This run uses the ASAP7 PDK with modified .lib files. The gates' delay, capacitance and power values were changed, so the results differ from those of the original ASAP7. The other PDK files (.lef, .gds, wire RC) are unchanged.

[src/rtl/chan_wr_ctl_pkg.sv]
// Shared command codes, FSM states and width helpers for the channel write controller.
package chan_wr_ctl_pkg;

  typedef enum logic [7:0] {
    CMD_CONF_WR  = 8'h2A,
    CMD_ADDR_WR  = 8'h2B,
    CMD_DATA_WR  = 8'h2C,
    CMD_CHAN_SEL = 8'h2D,
    CMD_BCAST_WR = 8'h2E
  } cmd_t;

  typedef enum logic [2:0] {
    ST_IDLE,
    ST_CONF,
    ST_CHSEL,
    ST_ADDR,
    ST_DATA,
    ST_BCAST,
    ST_DROP
  } state_t;

  // Counter width that never collapses to zero bits for degenerate sizes.
  function automatic int unsigned clog2_min1(input int unsigned n);
    return (n > 1) ? $clog2(n) : 1;
  endfunction

endpackage

[src/rtl/chan_addr_seq.sv]
// Lane/address/channel sequencer shared by the ADDR, DATA and BCAST write modes.
module chan_addr_seq
  import chan_wr_ctl_pkg::*;
#(
  parameter int unsigned CHAN_NUM   = 16,
  parameter int unsigned ADDR_WIDTH = 8,
  parameter int unsigned WORD_BYTES = 3,
  localparam int unsigned CW = clog2_min1(CHAN_NUM),
  localparam int unsigned BW = WORD_BYTES + 1
) (
  input  logic                  clk_i,
  input  logic                  rst_n_i,
  input  logic                  clr_i,
  input  logic                  load_i,
  input  logic                  step_i,
  input  logic                  addr_mode_i,
  input  logic                  bcast_i,
  input  logic [CW-1:0]         start_chan_i,
  input  logic [ADDR_WIDTH-1:0] len_i,
  input  logic [CW-1:0]         cnt_i,
  output logic [ADDR_WIDTH-1:0] addr_o,
  output logic [BW-1:0]         lane_en_o,
  output logic [CHAN_NUM-1:0]   chan_en_o,
  output logic                  last_o
);

  localparam int unsigned LW = clog2_min1(WORD_BYTES);

  logic [LW-1:0]         r_lane;
  logic [ADDR_WIDTH-1:0] r_addr;
  logic [ADDR_WIDTH-1:0] r_len;
  logic [CW-1:0]         r_chan;
  logic [CW-1:0]         r_cnt;

  logic w_word_end;
  logic w_addr_end;
  logic w_chan_end;

  // Address mode carries one byte per word; broadcast never leaves its channel set.
  assign w_word_end = addr_mode_i | (r_lane == LW'(WORD_BYTES - 1));
  assign w_addr_end = (r_addr == r_len);
  assign w_chan_end = bcast_i | (r_chan >= r_cnt);
  assign last_o     = w_word_end & w_addr_end & w_chan_end;
  assign addr_o     = r_addr;

  always_ff @(posedge clk_i) begin
    if (!rst_n_i) begin
      r_lane <= '0;
      r_addr <= '0;
      r_len  <= '0;
      r_chan <= '0;
      r_cnt  <= '0;
    end else if (clr_i) begin
      r_lane <= '0;
      r_addr <= '0;
      if (load_i) begin
        r_chan <= start_chan_i;
        r_len  <= len_i;
        r_cnt  <= cnt_i;
      end
    end else if (step_i) begin
      if (!w_word_end) begin
        r_lane <= r_lane + LW'(1);
      end else begin
        r_lane <= '0;
        if (!w_addr_end) begin
          r_addr <= r_addr + ADDR_WIDTH'(1);
        end else begin
          r_addr <= '0;
          if (!w_chan_end) r_chan <= r_chan + CW'(1);
        end
      end
    end
  end

  // Data lanes run from the top byte down to lane 0; the address lane sits above them.
  always_comb begin
    lane_en_o = '0;
    if (addr_mode_i) lane_en_o = BW'(1) << WORD_BYTES;
    else             lane_en_o = BW'(1) << (LW'(WORD_BYTES - 1) - r_lane);
  end

  always_comb begin
    chan_en_o = '0;
    for (int unsigned i = 0; i < CHAN_NUM; i++) begin
      if (bcast_i) chan_en_o[i] = (CW'(i) <= r_cnt);
      else         chan_en_o[i] = (CW'(i) == r_chan);
    end
  end

endmodule

[src/rtl/chan_wr_ctl.sv]
// Command/data router from the SPI byte receiver to the register file and channel RAMs.
// Define CHAN_WR_CTL_BCAST_EN to enable the 0x2E broadcast write command.
module chan_wr_ctl
  import chan_wr_ctl_pkg::*;
#(
  parameter int unsigned CHAN_NUM   = 16,
  parameter int unsigned ADDR_WIDTH = 8,
  parameter int unsigned WORD_BYTES = 3,
  parameter int unsigned REG_NUM    = 8,
  localparam int unsigned CW = clog2_min1(CHAN_NUM),
  localparam int unsigned RW = clog2_min1(REG_NUM)
) (
  input  logic                  clk_i,
  input  logic                  rst_n_i,
  input  logic                  dc_i,
  input  logic                  spi_byte_vld_i,
  input  logic [7:0]            spi_byte_data_i,
  input  logic [ADDR_WIDTH-1:0] reg_chan_len_i,
  input  logic [CW-1:0]         reg_chan_cnt_i,
  output logic                  reg_wr_en_o,
  output logic [RW-1:0]         reg_wr_addr_o,
  output logic [CHAN_NUM-1:0]   ram_wr_en_o,
  output logic                  ram_wr_done_o,
  output logic [ADDR_WIDTH-1:0] ram_wr_addr_o,
  output logic [WORD_BYTES:0]   ram_wr_byte_en_o,
  output logic                  ovf_o
);

  state_t              r_state;
  logic [RW-1:0]       r_reg_addr;
  logic [CW-1:0]       r_start;
  logic                r_ovf;

  cmd_t                  w_cmd;
  state_t                w_cmd_state;
  logic                  w_load;
  logic                  w_is_cmd;
  logic                  w_is_data;
  logic                  w_step;
  logic                  w_bcast;
  logic                  w_last;
  logic [ADDR_WIDTH-1:0] w_addr;
  logic [WORD_BYTES:0]   w_lane_en;
  logic [CHAN_NUM-1:0]   w_chan_en;

  assign w_cmd     = cmd_t'(spi_byte_data_i);
  assign w_is_cmd  = spi_byte_vld_i & ~dc_i;
  assign w_is_data = spi_byte_vld_i & dc_i;
  assign w_step    = w_is_data & ((r_state == ST_ADDR) | (r_state == ST_DATA) | (r_state == ST_BCAST));

`ifdef CHAN_WR_CTL_BCAST_EN
  assign w_bcast = (r_state == ST_BCAST);
`else
  assign w_bcast = 1'b0;
`endif

  // Command decode: target state and whether frame geometry is latched.
  always_comb begin
    w_cmd_state = ST_IDLE;
    w_load      = 1'b0;
    case (w_cmd)
      CMD_CONF_WR:  w_cmd_state = ST_CONF;
      CMD_CHAN_SEL: w_cmd_state = ST_CHSEL;
      CMD_ADDR_WR: begin
        w_cmd_state = ST_ADDR;
        w_load      = 1'b1;
      end
      CMD_DATA_WR: begin
        w_cmd_state = ST_DATA;
        w_load      = 1'b1;
      end
`ifdef CHAN_WR_CTL_BCAST_EN
      CMD_BCAST_WR: begin
        w_cmd_state = ST_BCAST;
        w_load      = 1'b1;
      end
`endif
      default: ;
    endcase
  end

  always_ff @(posedge clk_i) begin
    if (!rst_n_i) begin
      r_state    <= ST_IDLE;
      r_reg_addr <= '0;
      r_start    <= '0;
      r_ovf      <= 1'b0;
    end else if (w_is_cmd) begin
      r_state    <= w_cmd_state;
      r_reg_addr <= '0;
      r_ovf      <= 1'b0;
    end else if (w_is_data) begin
      case (r_state)
        ST_CONF: begin
          if (r_reg_addr == RW'(REG_NUM - 1)) r_state <= ST_DROP;
          else                                r_reg_addr <= r_reg_addr + RW'(1);
        end
        // Start channel is checked against the count live at this byte, not a latched copy.
        ST_CHSEL: begin
          if (spi_byte_data_i[CW-1:0] <= reg_chan_cnt_i) r_start <= spi_byte_data_i[CW-1:0];
          else                                           r_ovf   <= 1'b1;
          r_state <= ST_DROP;
        end
        ST_ADDR, ST_DATA, ST_BCAST: begin
          if (w_last) r_state <= ST_DROP;
        end
        ST_DROP: r_ovf <= 1'b1;
        default: ;
      endcase
    end
  end

  chan_addr_seq #(
    .CHAN_NUM   (CHAN_NUM),
    .ADDR_WIDTH (ADDR_WIDTH),
    .WORD_BYTES (WORD_BYTES)
  ) u_seq (
    .clk_i        (clk_i),
    .rst_n_i      (rst_n_i),
    .clr_i        (w_is_cmd),
    .load_i       (w_load),
    .step_i       (w_step),
    .addr_mode_i  (r_state == ST_ADDR),
    .bcast_i      (w_bcast),
    .start_chan_i (r_start),
    .len_i        (reg_chan_len_i),
    .cnt_i        (reg_chan_cnt_i),
    .addr_o       (w_addr),
    .lane_en_o    (w_lane_en),
    .chan_en_o    (w_chan_en),
    .last_o       (w_last)
  );

  // Strobes are combinational with the byte valid; addresses come straight from counters.
  assign reg_wr_en_o      = w_is_data & (r_state == ST_CONF);
  assign reg_wr_addr_o    = r_reg_addr;
  assign ram_wr_en_o      = w_step ? w_chan_en : '0;
  assign ram_wr_done_o    = w_step & w_last;
  assign ram_wr_addr_o    = w_addr;
  assign ram_wr_byte_en_o = w_step ? w_lane_en : '0;
  assign ovf_o            = r_ovf;

endmodule

[config.mk]
export PLATFORM = asap7
export DESIGN_NAME = chan_wr_ctl
export DESIGN_NICKNAME = d
export VERILOG_FILES = /design/src/rtl/chan_wr_ctl_pkg.sv /design/src/rtl/chan_addr_seq.sv /design/src/rtl/chan_wr_ctl.sv
export SDC_FILE = /design/constraint.sdc
export NUM_CORES = 1
export LEC_CHECK = 0
export ABC_AREA = 1
export BUFFER_PORTS_ARGS = -buffer_cell BUFx4_ASAP7_75t_R
export CORE_ASPECT_RATIO = 0.9
export CORE_UTILIZATION = 50
export CORNER = TC
export CTS_BUF_LIST = BUFx8_ASAP7_75t_R
export CTS_CLUSTER_SIZE = 12
export DETAILED_ROUTE_END_ITERATION = 7
export PLACE_DENSITY_LB_ADDON = 0.1
export SYNTH_ARGS = -nofsm -noshare
export SYNTH_HDL_FRONTEND = slang
export SYNTH_SLANG_ARGS = --single-unit
export TC_NLDM_LIB_FILES = /design/modified/asap7sc7p5t_AO_RVT_TT_nldm_211120.lib /design/modified/asap7sc7p5t_INVBUF_RVT_TT_nldm_220122.lib /design/modified/asap7sc7p5t_OA_RVT_TT_nldm_211120.lib /design/modified/asap7sc7p5t_SIMPLE_RVT_TT_nldm_211120.lib /design/modified/asap7sc7p5t_SEQ_RVT_TT_nldm_220123.lib
[constraint.sdc]
# times in ps, capacitances in fF
create_clock -name clk_i -period 430 [get_ports clk_i]
set_clock_uncertainty 20 [all_clocks]
set_input_delay 21.5 -clock clk_i [delete_from_list [all_inputs] [get_ports clk_i]]
set_output_delay 21.5 -clock clk_i [all_outputs]
set_load 2 [all_outputs]
[asap7_excerpts/config.mk]
# Some lines of asap7/config.mk
# The design's config.mk overrides what is set with ?=.
export DONT_USE_CELLS          = *x1p*_ASAP7* *xp*_ASAP7*
export DONT_USE_CELLS          += SDF* ICG*
export PLACE_DENSITY ?= 0.60
export MIN_ROUTING_LAYER       ?= M2
export MIN_CLK_ROUTING_LAYER   ?= M4
export MAX_ROUTING_LAYER       ?= M7
[asap7_excerpts/tech.lef]
# Some lines of asap7/lef/asap7_tech_1x_201209.lef
LAYER M2
  TYPE ROUTING ;
  DIRECTION HORIZONTAL ;
  WIDTH 0.018 ;
  PITCH 0.045 0.036 ;
END M2
LAYER M3
  TYPE ROUTING ;
  DIRECTION VERTICAL ;
  PITCH 0.036 ;
  WIDTH 0.018 ;
END M3
LAYER M4
  TYPE ROUTING ;
  DIRECTION HORIZONTAL ;
  PITCH 0.048 ;
  WIDTH 0.024 ;
END M4
LAYER M5
  TYPE ROUTING ;
  DIRECTION VERTICAL ;
  PITCH 0.048 ;
  WIDTH 0.024 ;
END M5
LAYER M6
  TYPE ROUTING ;
  DIRECTION HORIZONTAL ;
  PITCH 0.064 ;
  WIDTH 0.032 ;
END M6
LAYER M7
  TYPE ROUTING ;
  DIRECTION VERTICAL ;
  PITCH 0.064 ;
  WIDTH 0.032 ;
  TYPE ROUTING ;
  DIRECTION VERTICAL ;
END M7
# Some lines of asap7/lef/asap7sc7p5t_28_R_1x_220121a.lef
SITE asap7sc7p5t
  CLASS CORE ;
  SIZE 0.054 BY 0.270 ;
END asap7sc7p5t
[asap7_excerpts/setRC.tcl]
# Some lines of asap7/setRC.tcl
# Resistance in kohm and capacitance in fF, per um of wire. Final timing uses extracted values instead.
set_layer_rc -layer M2 -resistance 4.62311E-02 -capacitance 1.84542E-01
set_layer_rc -layer M3 -resistance 3.63251E-02 -capacitance 1.53955E-01
set_layer_rc -layer M4 -resistance 2.03083E-02 -capacitance 1.89434E-01
set_layer_rc -layer M5 -resistance 1.93005E-02 -capacitance 1.71593E-01
set_layer_rc -layer M6 -resistance 1.18619E-02 -capacitance 1.76146E-01
set_layer_rc -layer M7 -resistance 1.25311E-02 -capacitance 1.47030E-01
set_wire_rc -signal -resistance 3.23151E-02 -capacitance 1.73323E-01
set_wire_rc -clock -resistance 5.13971E-02 -capacitance 1.44549E-01
[asap7_excerpts/modified/cells.lib]
/* modified .lib (not the original values) */
/* An excerpt, not the whole library; the values are the modified ones that the flow read. Cells:
   for some kinds of gate, the type with the most instances after synthesis of the first run. Some
   cells of the worst setup path after synthesis of the first run are included. Delay tables are
   given for some arcs of that path, cut to the rows and columns near its slews and loads. Of an
   arc's conditions, only those that set its delay on the path are kept. Further tables are
   examples, with their first few index points only. All files have the units and conditions of the
   first. Other cells, attributes and tables are omitted. */
/* /design/modified/asap7sc7p5t_AO_RVT_TT_nldm_211120.lib (modified) */
library (asap7sc7p5t_AO_RVT_TT_nldm_211120) {
  delay_model : table_lookup;
  capacitive_load_unit (1,ff);
  leakage_power_unit : "1pW";
  time_unit : "1ps";
  voltage_unit : "1V";
  nom_voltage : 0.7;
  lu_table_template (delay_template_7x7_x1) {
    variable_1 : input_net_transition;
    variable_2 : total_output_net_capacitance;
  }
  power_lut_template (power_template_7x7_x1) {
    variable_1 : input_transition_time;
    variable_2 : total_output_net_capacitance;
  }
  cell (AOI21x1_ASAP7_75t_R) {
    area : 0.11664;
    leakage_power () {
      value : 261.536;
    }
    pin (Y) {
      direction : output;
      function : "(!A1 * !B) + (!A2 * !B)";
      max_capacitance : 23.04;
      timing () {
        related_pin : "A2";
        timing_sense : negative_unate;
        timing_type : combinational;
        cell_rise (delay_template_7x7_x1) {
          index_1 ("10, 20, 40, 80, 160");
          index_2 ("0.36, 0.72, 1.44, 2.88, 5.76");
          values ( \
            "11.9398, 13.6009, 16.9518, 23.5131, 36.5965", \
            "14.5888, 16.5161, 20.0885, 26.6961, 39.7738", \
            "18.3389, 20.6814, 24.9866, 32.5714, 46.0053", \
            "23.4521, 26.585, 31.9601, 41.4723, 57.2872", \
            "30.5776, 34.636, 41.7075, 54.0751, 73.7182" \
          );
        }
      }
      internal_power () {
        related_pin : "B";
        when : "(!A1 * !A2)";
        rise_power (power_template_7x7_x1) {
          index_1 ("5, 10");
          index_2 ("0.36, 0.72");
          values ( \
            "0.304388, 0.309125", \
            "0.297494, 0.303385" \
          );
        }
      }
    }
    pin (A1) {
      direction : input;
      capacitance : 1.05689;
      rise_capacitance : 1.04389;
      fall_capacitance : 1.05689;
    }
    pin (A2) {
      direction : input;
      capacitance : 0.915125;
      rise_capacitance : 0.915125;
      fall_capacitance : 0.914342;
    }
    pin (B) {
      direction : input;
      capacitance : 1.07765;
      rise_capacitance : 1.07765;
      fall_capacitance : 1.07578;
    }
  }
}
/* /design/modified/asap7sc7p5t_INVBUF_RVT_TT_nldm_220122.lib (modified) */
library (asap7sc7p5t_INVBUF_RVT_TT_nldm_211120) {
  lu_table_template (delay_template_7x7_x1) {
    variable_1 : input_net_transition;
    variable_2 : total_output_net_capacitance;
  }
  cell (BUFx2_ASAP7_75t_R) {
    area : 0.0729;
    leakage_power () {
      value : 151.433;
    }
    pin (Y) {
      direction : output;
      function : "A";
      max_capacitance : 92.16;
      timing () {
        related_pin : "A";
        timing_sense : positive_unate;
        timing_type : combinational;
        cell_rise (delay_template_7x7_x1) {
          index_1 ("5, 10, 20");
          index_2 ("1.44, 2.88");
          values ( \
            "19.1958, 22.9541", \
            "21.2108, 24.8901", \
            "24.8726, 28.5768" \
          );
        }
      }
    }
    pin (A) {
      direction : input;
      capacitance : 0.480851;
      rise_capacitance : 0.480851;
      fall_capacitance : 0.480807;
    }
  }
  cell (INVx1_ASAP7_75t_R) {
    area : 0.04374;
    leakage_power () {
      value : 76.7382;
    }
    pin (Y) {
      direction : output;
      function : "!A";
      max_capacitance : 46.08;
      timing () {
        related_pin : "A";
        timing_sense : negative_unate;
        timing_type : combinational;
        cell_fall (delay_template_7x7_x1) {
          index_1 ("20, 40, 80");
          index_2 ("0.72, 1.44, 2.88");
          values ( \
            "11.622, 15.3804, 21.162", \
            "15.2593, 20.496, 28.2707", \
            "19.9611, 27.2756, 38.1761" \
          );
        }
      }
    }
    pin (A) {
      direction : input;
      capacitance : 0.681921;
      rise_capacitance : 0.681921;
      fall_capacitance : 0.681612;
    }
  }
}
/* /design/modified/asap7sc7p5t_OA_RVT_TT_nldm_211120.lib (modified) */
library (asap7sc7p5t_OA_RVT_TT_nldm_211120) {
  lu_table_template (delay_template_7x7_x1) {
    variable_1 : input_net_transition;
    variable_2 : total_output_net_capacitance;
  }
  cell (OA21x2_ASAP7_75t_R) {
    area : 0.10206;
    leakage_power () {
      value : 288.072;
    }
    pin (Y) {
      direction : output;
      function : "(A1 * B) + (A2 * B)";
      max_capacitance : 92.16;
      timing () {
        related_pin : "A1";
        timing_sense : positive_unate;
        timing_type : combinational;
        cell_rise (delay_template_7x7_x1) {
          index_1 ("5, 10, 20");
          index_2 ("1.44, 2.88");
          values ( \
            "36.8111, 43.2472", \
            "39.4653, 45.8971", \
            "45.2424, 51.5765" \
          );
        }
      }
    }
    pin (A1) {
      direction : input;
      capacitance : 0.454841;
      rise_capacitance : 0.448659;
      fall_capacitance : 0.454841;
    }
    pin (A2) {
      direction : input;
      capacitance : 0.479611;
      rise_capacitance : 0.478818;
      fall_capacitance : 0.479611;
    }
    pin (B) {
      direction : input;
      capacitance : 0.469576;
      rise_capacitance : 0.469576;
      fall_capacitance : 0.463391;
    }
  }
}
/* /design/modified/asap7sc7p5t_SIMPLE_RVT_TT_nldm_211120.lib (modified) */
library (asap7sc7p5t_SIMPLE_RVT_TT_nldm_211120) {
  lu_table_template (delay_template_7x7_x1) {
    variable_1 : input_net_transition;
    variable_2 : total_output_net_capacitance;
  }
  power_lut_template (power_template_7x7_x1) {
    variable_1 : input_transition_time;
    variable_2 : total_output_net_capacitance;
  }
  cell (AND3x1_ASAP7_75t_R) {
    area : 0.08748;
    leakage_power () {
      value : 168.269;
    }
    pin (Y) {
      direction : output;
      function : "(A * B * C)";
      max_capacitance : 46.08;
      timing () {
        related_pin : "A";
        timing_sense : positive_unate;
        timing_type : combinational;
        cell_rise (delay_template_7x7_x1) {
          index_1 ("5, 10");
          index_2 ("0.72, 1.44");
          values ( \
            "28.0361, 32.8776", \
            "29.6947, 34.5967" \
          );
        }
      }
      internal_power () {
        related_pin : "C";
        rise_power (power_template_7x7_x1) {
          index_1 ("5, 10");
          index_2 ("0.72, 1.44, 2.88");
          values ( \
            "0.0730738, 0.0762614, 0.0796875", \
            "0.0706709, 0.0737124, 0.077159" \
          );
        }
      }
    }
    pin (A) {
      direction : input;
      capacitance : 0.678218;
      rise_capacitance : 0.677467;
      fall_capacitance : 0.678218;
    }
    pin (B) {
      direction : input;
      capacitance : 0.635967;
      rise_capacitance : 0.635967;
      fall_capacitance : 0.622266;
    }
    pin (C) {
      direction : input;
      capacitance : 0.635133;
      rise_capacitance : 0.635133;
      fall_capacitance : 0.620169;
    }
  }
  cell (NAND2x1_ASAP7_75t_R) {
    area : 0.08748;
    leakage_power () {
      value : 123.168;
    }
    pin (Y) {
      direction : output;
      function : "(!A) + (!B)";
      max_capacitance : 46.08;
      timing () {
        related_pin : "B";
        timing_sense : negative_unate;
        timing_type : combinational;
        cell_rise (delay_template_7x7_x1) {
          index_1 ("20, 40");
          index_2 ("1.44, 2.88, 5.76");
          values ( \
            "29.8682, 40.3197, 60.7877", \
            "40.0719, 53.1974, 74.4328" \
          );
        }
      }
    }
    pin (A) {
      direction : input;
      capacitance : 0.980281;
      rise_capacitance : 0.980281;
      fall_capacitance : 0.944431;
    }
    pin (B) {
      direction : input;
      capacitance : 0.980428;
      rise_capacitance : 0.978955;
      fall_capacitance : 0.980428;
    }
  }
  cell (NOR2x1_ASAP7_75t_R) {
    area : 0.08748;
    leakage_power () {
      value : 111.605;
    }
    pin (Y) {
      direction : output;
      function : "(!A * !B)";
      max_capacitance : 46.08;
      timing () {
        related_pin : "A";
        timing_sense : negative_unate;
        timing_type : combinational;
        cell_fall (delay_template_7x7_x1) {
          index_1 ("10, 20, 40, 80");
          index_2 ("0.72, 1.44, 2.88, 5.76, 11.52");
          values ( \
            "15.4047, 19.0355, 26.041, 40.0459, 67.5327", \
            "20.0817, 24.1474, 31.3069, 45.0755, 72.5286", \
            "26.6205, 32.3252, 41.2555, 55.5434, 83.4681", \
            "35.995, 43.2305, 55.5636, 74.7245, 104.793" \
          );
        }
      }
    }
    pin (A) {
      direction : input;
      capacitance : 0.86117;
      rise_capacitance : 0.828819;
      fall_capacitance : 0.86117;
    }
    pin (B) {
      direction : input;
      capacitance : 0.874775;
      rise_capacitance : 0.874775;
      fall_capacitance : 0.872651;
    }
  }
  cell (OR4x1_ASAP7_75t_R) {
    area : 0.10206;
    leakage_power () {
      value : 190.09;
    }
    pin (Y) {
      direction : output;
      function : "(A) + (B) + (C) + (D)";
      max_capacitance : 46.08;
      timing () {
        related_pin : "A";
        timing_sense : positive_unate;
        timing_type : combinational;
        cell_rise (delay_template_7x7_x1) {
          index_1 ("5, 10");
          index_2 ("0.72, 1.44");
          values ( \
            "17.6804, 21.6965", \
            "19.9007, 23.8978" \
          );
        }
      }
    }
    pin (A) {
      direction : input;
      capacitance : 0.51271;
      rise_capacitance : 0.51271;
      fall_capacitance : 0.509548;
    }
    pin (B) {
      direction : input;
      capacitance : 0.474595;
      rise_capacitance : 0.465324;
      fall_capacitance : 0.474595;
    }
    pin (C) {
      direction : input;
      capacitance : 0.471088;
      rise_capacitance : 0.461845;
      fall_capacitance : 0.471088;
    }
    pin (D) {
      direction : input;
      capacitance : 0.48782;
      rise_capacitance : 0.477121;
      fall_capacitance : 0.48782;
    }
  }
  cell (XOR2x2_ASAP7_75t_R) {
    area : 0.16038;
    leakage_power () {
      value : 272.796;
    }
    pin (Y) {
      direction : output;
      function : "(A * !B) + (!A * B)";
      max_capacitance : 92.16;
      timing () {
        related_pin : "B";
        timing_sense : negative_unate;
        timing_type : combinational;
        when : "A";
        cell_rise (delay_template_7x7_x1) {
          index_1 ("40, 80");
          index_2 ("1.44, 2.88");
          values ( \
            "71.0936, 77.3787", \
            "84.7626, 90.937" \
          );
        }
      }
    }
    pin (A) {
      direction : input;
      capacitance : 0.856378;
      rise_capacitance : 0.780407;
      fall_capacitance : 0.856378;
    }
    pin (B) {
      direction : input;
      capacitance : 0.903989;
      rise_capacitance : 0.903989;
      fall_capacitance : 0.896833;
    }
  }
}
/* /design/modified/asap7sc7p5t_SEQ_RVT_TT_nldm_220123.lib (modified) */
library (asap7sc7p5t_SEQ_RVT_TT_nldm_220123) {
  lu_table_template (delay_template_7x7) {
    variable_1 : input_net_transition;
    variable_2 : total_output_net_capacitance;
  }
  power_lut_template (passive_power_template_7x1) {
    variable_1 : input_transition_time;
  }
  cell (DFFHQNx1_ASAP7_75t_R) {
    area : 0.2916;
    leakage_power () {
      value : 280.279;
    }
    pin (QN) {
      direction : output;
      function : "IQN";
      max_capacitance : 46.08;
      timing () {
        related_pin : "CLK";
        timing_sense : non_unate;
        timing_type : rising_edge;
        cell_fall (delay_template_7x7) {
          index_1 ("5, 10, 20");
          index_2 ("2.88, 5.76, 11.52");
          values ( \
            "72.5022, 87.7866, 113.163", \
            "74.6402, 89.9251, 115.296", \
            "78.6638, 93.9524, 119.332" \
          );
        }
      }
    }
    pin (CLK) {
      direction : input;
      capacitance : 0.422515;
      rise_capacitance : 0.422276;
      fall_capacitance : 0.422515;
      internal_power () {
        when : "(!D * !QN)";
        fall_power (passive_power_template_7x1) {
          index_1 ("5, 10, 20");
          values ( \
            "0.545145, 0.541885, 0.536281" \
          );
        }
      }
    }
    pin (D) {
      direction : input;
      capacitance : 0.497352;
      rise_capacitance : 0.497352;
      fall_capacitance : 0.494578;
    }
    ff (IQN,IQNN) {
      clocked_on : "CLK";
      next_state : "!D";
    }
  }
}
(results with the modified .lib)
* The excerpt's cells in the synthesized netlist of the first run
** Cells by type
- INVx1 :: number 59, total area 2.581 um^2
- AOI21x1 :: number 39, total area 4.549 um^2
- DFFHQNx1 :: number 37, total area 10.789 um^2
- AND3x1 :: number 37, total area 3.237 um^2
- NOR2x1 :: number 29, total area 2.537 um^2
- NAND2x1 :: number 18, total area 1.575 um^2
- OA21x2 :: number 16, total area 1.633 um^2
- BUFx2 :: number 8, total area 0.583 um^2
- XOR2x2 :: number 6, total area 0.962 um^2
- OR4x1 :: number 2, total area 0.204 um^2
- types not in the excerpt (20) :: number 67, total area 7.946 um^2
- all cells :: number 318, total area 36.596 um^2

* Worst setup path after synthesis of the first run, arc by arc
Ideal clock, no wire load.
** Start of the path
- Path type :: register to register
- Clock arrival at the launching flip-flop :: 0.0 ps
** Arc by arc
- DFFHQNx1 :: pins CLK to QN, edge in and out rise to fall, input slew 0.0 ps, output load 3.55 fF, cell delay 73.9 ps
- XOR2x2 :: pins B to Y, edge in and out fall to rise, input slew 48.2 ps, output load 0.83 fF, cell delay 71.2 ps
- NOR2x1 :: pins A to Y, edge in and out rise to fall, input slew 17.6 ps, output load 0.98 fF, cell delay 20.4 ps
- NAND2x1 :: pins B to Y, edge in and out fall to rise, input slew 22.9 ps, output load 3.12 fF, cell delay 43.9 ps
- NOR2x1 :: pins A to Y, edge in and out rise to fall, input slew 65.0 ps, output load 3.14 fF, cell delay 51.8 ps
- AOI21x1 :: pins A2 to Y, edge in and out fall to rise, input slew 56.1 ps, output load 0.68 fF, cell delay 22.8 ps
- INVx1 :: pins A to Y, edge in and out rise to fall, input slew 24.7 ps, output load 0.91 fF, cell delay 13.6 ps
- AOI21x1 :: pins A2 to Y, edge in and out fall to rise, input slew 14.4 ps, output load 2.46 fF, cell delay 23.0 ps
- AOI21x1 :: pins A2 to Y, edge in and out rise to fall, input slew 41.6 ps, output load 0.87 fF, cell delay 17.1 ps
- NOR2x1 :: pins B to Y, edge in and out fall to rise, input slew 19.5 ps, output load 0.50 fF, cell delay 16.3 ps
** End of the path
- Data arrival time :: 354.0 ps
- Required time :: 383.5 ps
- Setup slack :: 29.5 ps

(results with the modified .lib)
==> results of run 1 <==
-- registers in the layout (all words and copies together) (netlist names) --
| name | flops |
|---|---|
| ovf_o | 1 |
| r_start | 4 |
| r_state | 3 |
| reg_wr_addr_o | 3 |
| u_seq.addr_o | 8 |
| u_seq.r_chan | 4 |
| u_seq.r_cnt | 4 |
| u_seq.r_lane | 2 |
| u_seq.r_len | 8 |
-- worst min-delay path, cell delays in order --
cell and delay, ps:
BUFx2 17, BUFx4 27, INVx1 16, AOI21x1 14
-- placed cells by master, fill, tap and decap left out, drive strengths merged, types with 4 or more instances in the layout --
cell type / count
AND2: 15
AND3: 37
AND4: 4
AO21: 15
AOI21: 39
AOI211: 4
AOI22: 6
BUF: 99
DFFHQN: 37
INV: 64
NAND2: 21
NOR2: 32
OA21: 16
XOR2: 7
-- report_power, final --
group	switching (W)	total, W	internal (W)
logic	0.0000160	0.0000281	0.0000121
registers	0.00000110	0.0000997	0.0000986
clock network	0.0000305	0.0000625	0.0000320
total	0.0000476	0.000190	0.000143
-- per-stage QoR --
stage,setup slack [ps],TNS (ps)
2_1_floorplan,29.5,0
3_3_place_gp,15.5,0
3_5_place_dp,7.86,0
4_1_cts,0.214,0
5_1_grt,-0.383,-0.383
6_report,14.6,0
-- cell families after synthesis --
family                    count (synthesis)
AOI/OAI and AO/OA                        83
xor gates and xnor gates                  7
buffers and inverters                    74
DFF                                      37
and+or+nand+nor                         117
-- path summary, 6_finish.rpt --
| path | from | endpoint | slack, ps | depth (start not counted) |
|---|---|---|---|---|
| max reg2reg | r_state[2] | u_seq.addr_o[2] | 26 | 9 |
| max | r_state[1] | ram_wr_en_o[14] | 15 | 6 |
| min | reg_chan_cnt_i[0] | u_seq.r_cnt[0] | 6 | 4 |
| min reg2reg | ovf_o | ovf_o | 47 | 1 |
-- repair_timing --
action	in CTS	in global routing
setup buffers	2	11
resized for setup	3	4
endpoints found under the setup margin	9	13
hold endpoints to repair	12	0
hold buffers	12	0
pin swaps	4	4
-- final cells by class --
type | count | area (um2) | area share
Sequential cell | 37 | 10.8 | 0.228
Tap cell | 58 | 1.69 | 0.0357
Multi-Input combinational cell | 207 | 22.0 | 0.465
Timing Repair Buffer | 93 | 8.85 | 0.187
Clock inverter | 1 | 0.0437 | 0.000923
Clock buffer | 6 | 1.05 | 0.0221
Inverter | 63 | 2.90 | 0.0612
-- metal layers --
metal,share of wire,track usage,up-vias,wire [um]
M1,-,-,1203,-
M2,0.40,0.170,1429,276
M3,0.49,0.163,116,343
M4,0.077,0.0299,38,54
M5,0.034,0.0223,0,24
M6,0,0,0,0
M7,0,0,-,0
==> impl_metrics.toml, run 1 <==
[place]
globalplace.congestion = 0.518
io_buffers = 57
placed_cell_area_um2 = 44.0
dp.cells = 433
post-dp-hpwl_um = 561

[global_route]
grt_pass1_wl_mm = 1.17
grt_pass1_vias = 2715
grt_max_degree = 24
overflow = 0
grt_use_total = 0.0795

[power]
irDropWorstVdd_mv = 1.37
leakage_nw = 71.4
p_per_area_mw_per_mm2 = 4020
power_w = 0.000190

[timing]
timing.final.crit_share = 0.966
slew_violations = 0
relSlewSlack = 0.473
holdWs_ps = 6.28
finalHoldViolations = 0
fmax_mhz = 2410
setup_viol = 0
min_period_ps = 415
worst_slew_pin_slew_ps = 169

[synthesis]
synth_cell_type_count = 30
synth-xor-area-share = 0.0311
synth_fp_nets = 342
synth_top_area_frac = 0.295
synthTopCellsByArea = "DFFHQNx1 (29%), AOI21x1 (12%), AND3x1 (8.8%), INVx1 (7.1%), NOR2x1 (6.9%)"
synthAdderAreaFrac = 0
yosysWarnings = 1
ys_ff_latch = 37
synth_flop_cell = "DFFHQNx1"
synth_top_area_cell = "DFFHQNx1"
synthArstFlopShare = 0
netlist_top_cells_count = "INVx1 (59), AOI21x1 (39), AND3x1 (37), DFFHQNx1 (37), NOR2x1 (29)"
synth_comb_area_leader = "simple AND/OR/NAND/NOR gates"
syn_area_um2 = 36.6
synth_compound_area_frac = 0.261
synthCells = 318
yosysMostFrequentCell = "INVx1"
yosysSeqAreaShare = 0.295
synthSimpleGateAreaFrac = 0.307
syn_avg_cell_area_um2 = 0.115

[finish]
fin_area_um2 = 47.4
fin_nets = 431
final_util = 0.675
fill_cells = 396
synthToLayoutAreaGrowth_pct = 29.5
final_layout_size_suffix_gt1_frac = 0.383
n_antenna_cell = 0
fin_cells = 465

[clocking]
cts_tree = "done"
clk_pin_slew_ps = 16
ctsLongestPathBuffers = 2
clock_latency_ps = 52
clockRootBuffer = "BUFx8"
cts_buffers = 5
htreeDepth = 2
cts_sinks = 37

[die]
rows = 29
die-area_um2 = 111
io-pin-count = 58
die_w_um = 11.0
core-area_um2 = 70.2
die_h_um = 10.1
start_util = 0.521

[setup_path]
crit_family = "simple AND/OR/NAND/NOR gates"
critPathLaunchType = "register"
slowest_stage = "DFFHQNx2"
cp.arrival_ps = 374
cp_max_fo = 10
critPathBufInv = 2
crit_type = "reg2out"
crit_path_end_kind = "primary output"
path_cells = "AND2x2 -> NOR3x2 -> BUFx3 -> AND3x2 -> AND3x1 -> BUFx4"
cpPeakStageDelay_ps = 91
cp.required_ps = 389

[routing]
routed-via-count = 2786
remaining_drc_errors = 0
drt_wl_total_um = 698
avgRoutedWirePerCell_um = 1.50
antenna_left = 0
drt_iter0_drc = 57
via_per_inst = 5.99
firstDrtPassIters = 4

[worst_hold_path]
holdCritPathClass = "in2reg"

[run]
cap_violations = 0

[run_status]
status = "completed"
No activity file was read; power rests on OpenSTA's default activity.
==> inputs of run 2 (changes only) <==
Clock period 430 ps to 525 ps, I/O delays scaled along.
(results with the modified .lib)
==> impl_metrics.toml, run 2 (synthesis gave the netlist of run 1 again) <==
[run_status]
status = "completed"

[global_route]
overflow = 0
grt_max_degree = 24
grt_pass1_vias = 2570
grt_pass1_wl_mm = 1.11
grt_use_total = 0.0764

[routing]
drt_iter0_drc = 42
antenna_left = 0
firstDrtPassIters = 2
via_per_inst = 6.31
routed-via-count = 2751
remaining_drc_errors = 0
drt_wl_total_um = 685
avgRoutedWirePerCell_um = 1.57

[finish]
final_layout_size_suffix_gt1_frac = 0.317
layout_common_cells = "INVx1 (60), BUFx4 (57), AOI21x1 (39)"
n_antenna_cell = 0
synthToLayoutAreaGrowth_pct = 21.8
layout_commonest_cell = "INVx1"
fin_nets = 401

[worst_hold_path]
whs_endpoint = "u_seq.r_len[5]"
min_from = "reg_chan_len_i[5]"
min_path_cells = 2
holdCritPathClass = "in2reg"

[die]
io-pin-count = 58
start_util = 0.521
die_h_um = 10.1
rows = 29
die_w_um = 11.0
die-area_um2 = 111
core-area_um2 = 70.2

[clocking]
clk_pin_slew_ps = 17
postCtsResizedCells = 0
htreeDepth = 2
cts_sinks = 37
clock_latency_ps = 53
ctsLongestPathBuffers = 2
clockRootBuffer = "BUFx8"
cts_tree = "done"
cts_buffers = 5

[place]
globalplace.congestion = 0.528
io_buffers = 57
place_ws_ps = 48.3
post-dp-hpwl_um = 557

[setup_path]
reg2reg_from = "r_state[2]"
crit_path_end_kind = "primary output"
cp.arrival_ps = 449
crit_start = "r_state[2]"
crit_type = "reg2out"
cp_max_fo = 11
cp.required_ps = 479
r2r_cells = 8
critPathLaunchType = "register"
reg2reg_slack_ps = 43
timing.rr.end = "u_seq.r_chan[3]"

[timing]
fmax_mhz = 2020
worst_slew_pin_slew_ps = 167
rsz0062_at_grt = "false"
relSlewSlack = 0.478
finalHoldViolations = 0
timing.final.crit_share = 0.944
setup_slack_ps = 29.6
min_period_ps = 495
setup_viol = 0
slew_violations = 0
final.setup.tns_ps = 0

[power]
leakage_nw = 65.2
irDropWorstVdd_mv = 1.11
p_per_area_mw_per_mm2 = 3420

[run]
cap_violations = 0
## run 2: area by class of cell
class                   instances  area (um2)
clock buffers                   5       0.875
well taps                      58        1.69
repair buffers                 63        6.28
inverters                      63        2.89
fillers                       433        25.6
multi-input cells             207        21.9
flip-flops and latches         37        10.8
clock inverters                 3       0.160
## run 2: metrics by stage
step | power [W] | cell area, um2 | instances | utilization | hold slack, ps
final | 0.000152 | 44.6 | 436 | 0.635 | 2.13
after floorplan | 0.0000991 | 36.6 | 318 | - | 14.5
after CTS | 0.000153 | 44.6 | 436 | 0.635 | 1.44
after global placement | 0.000104 | 43.3 | 424 | 0.616 | 46.6
after global routing | 0.000156 | 44.6 | 436 | 0.635 | 0.642
after detailed placement | 0.000105 | 43.3 | 424 | 0.616 | 46.8
## run 2: metal layers
layer	wire (um)	track usage	vias up
M1	-	-	1145
M2	291	0.175	1444
M3	321	0.146	125
M4	46	0.0277	37
M5	26	0.0234	0
M6	0	0	0
M7	0	0	-
## run 2: worst max-delay path by stage
stage	end	slack (ps)	cells after the start
final	ram_wr_done_o	30	6
after global routing	ram_wr_done_o	12	6
after CTS	ram_wr_done_o	28	6
after detailed placement	u_seq.r_chan[3]	48	8
after global placement	u_seq.r_chan[3]	59	8
after floorplan	r_state[0]	124	9
## run 2: repair_timing
action	4_1_cts	5_1_grt
hold endpoints to repair	4	0
setup buffers	0	0
setup endpoints to repair	0	0
hold buffers	4	0
## run 2: power by group
| group | internal (W) | switching (W) |
|---|---|---|
| sequential | 0.0000806 | 0.00000150 |
| combinational | 0.00000816 | 0.0000119 |
| clock | 0.0000228 | 0.0000275 |
| total | 0.000112 | 0.0000408 |
## run 2: critical path, stage by stage (launching register included)
cell	delay, ps
DFFHQNx1	107
AND2x2	59
NOR3x2	50
NAND2x2	56
INVx1	53
AND3x1	40
BUFx4	29
==> inputs of run 3 (changes only) <==
Settings changed: PLACE_DENSITY from default to 0.75, PLACE_DENSITY_LB_ADDON 0.1 to default.
(results with the modified .lib)
==> impl_metrics.toml, run 3 (synthesis gave the netlist of run 1 again) <==
[worst_hold_path]
min_path_cells = 2
holdCritPathClass = "in2reg"

[clocking]
cts_tree = "done"
cts_hold_buf = 4
clk_pin_slew_ps = 17
cts_sinks = 37
cts_setup_buffers = 0
clock_latency_ps = 53
ctsLongestPathBuffers = 2
clockRootBuffer = "BUFx8"
postCtsResizedCells = 0
cts_buffers = 5
htreeDepth = 2

[timing]
timing.final.crit_share = 0.943
worst_slew_pin_slew_ps = 112
finalHoldViolations = 0
slew_violations = 0
holdWs_ps = 2.28
final.setup.tns_ps = 0
min_period_ps = 495
relSlewSlack = 0.650
fmax_mhz = 2020
rsz0062_at_grt = "false"
setup_viol = 0

[power]
leakage_nw = 65.9
p_per_area_mw_per_mm2 = 3480
irDropWorstVdd_mv = 1.29

[setup_path]
cp.required_ps = 479
cp_max_fo = 11
crit_type = "reg2out"
r2r_cells = 8
cp.arrival_ps = 449
critPathLaunchType = "register"
reg2reg_slack_ps = 47
crit_path_end_kind = "primary output"

[die]
rows = 29
core-area_um2 = 70.2
die_h_um = 10.1
die-area_um2 = 111
die_w_um = 11.0
start_util = 0.521
io-pin-count = 58

[global_route]
grt_max_degree = 24
grt_use_total = 0.0774
grt_pass1_wl_mm = 1.13
grt_pass1_vias = 2593
overflow = 0

[finish]
layout_commonest_cell = "INVx1"
n_antenna_cell = 0
final_layout_size_suffix_gt1_frac = 0.321
fin_nets = 403
layout_common_cells = "INVx1 (60), BUFx4 (57), AOI21x1 (39)"
synthToLayoutAreaGrowth_pct = 22.7
final_util = 0.640

[place]
io_buffers = 57
post-dp-hpwl_um = 545
globalplace.congestion = 0.539

[run]
cap_violations = 0

[routing]
drt_iter0_drc = 56
m3_length_um = 315
drt_wl_total_um = 661
avgRoutedWirePerCell_um = 1.51
m2Wirelength_um = 267
firstDrtPassIters = 3
antenna_left = 0
remaining_drc_errors = 0
routed-via-count = 2703
via_per_inst = 6.17
m4WireLength_um = 55

[run_status]
status = "completed"
run 3: changes by cell type in the layout (fill, tap and decap cells not counted):
cell	change
INVx2	-2
INVx3	+1
BUFx3	+2
BUFx8	+1
run 3: layout make-up:
cell class / instances / area (um2)
Timing Repair Buffer: 65 / 6.46
Clock inverter: 2 / 0.117
Fill cell: 379 / 25.3
Inverter: 63 / 2.89
Sequential cell: 37 / 10.8
Multi-Input combinational cell: 207 / 21.9
Tap cell: 58 / 1.69
Clock buffer: 6 / 1.05
run 3: final timing paths:
check / startpoint / to
setup reg to reg: r_state[2] / u_seq.r_chan[3]
setup / recovery: r_state[2] / ram_wr_done_o
hold / removal: reg_chan_len_i[2] / u_seq.r_len[2]
hold reg to reg: ovf_o / ovf_o
run 3: metal layers:
metal | share of wire | global-route usage | up-vias
M1 | - | - | 1148
M2 | 0.40 | 0.179 | 1390
M3 | 0.48 | 0.149 | 128
M4 | 0.083 | 0.0277 | 37
M5 | 0.035 | 0.0211 | 0
M6 | 0 | 0 | 0
M7 | 0 | 0 | -
run 3: stage by stage:
stage | power [W] | instance area, um2 | worst slack (ps) | std cells
after CTS | 0.000157 | 44.9 | 30.3 | 438
final | 0.000156 | 44.9 | 30.0 | 438
after global routing | 0.000160 | 44.9 | 9.26 | 438
after floorplan | 0.0000991 | 36.6 | 124 | 318
after global placement | 0.000104 | 43.4 | 61.3 | 426
after detailed placement | 0.000104 | 43.4 | 53.3 | 426
run 3: critical path, stage by stage (launching register included):
cell and delay [ps]:
DFFHQNx1 106, AND2x2 59, NOR3x2 49, NAND2x2 56, INVx1 53, AND3x1 40
BUFx4 30
run 3: report_power, final:
group          switching [W]  total [W]  leakage (nW)  internal, W
logic              0.0000117  0.0000199          54.3   0.00000816
registers         0.00000148  0.0000821          9.89    0.0000806
clock network      0.0000273  0.0000542          1.74    0.0000269
total              0.0000405   0.000156          65.9     0.000116
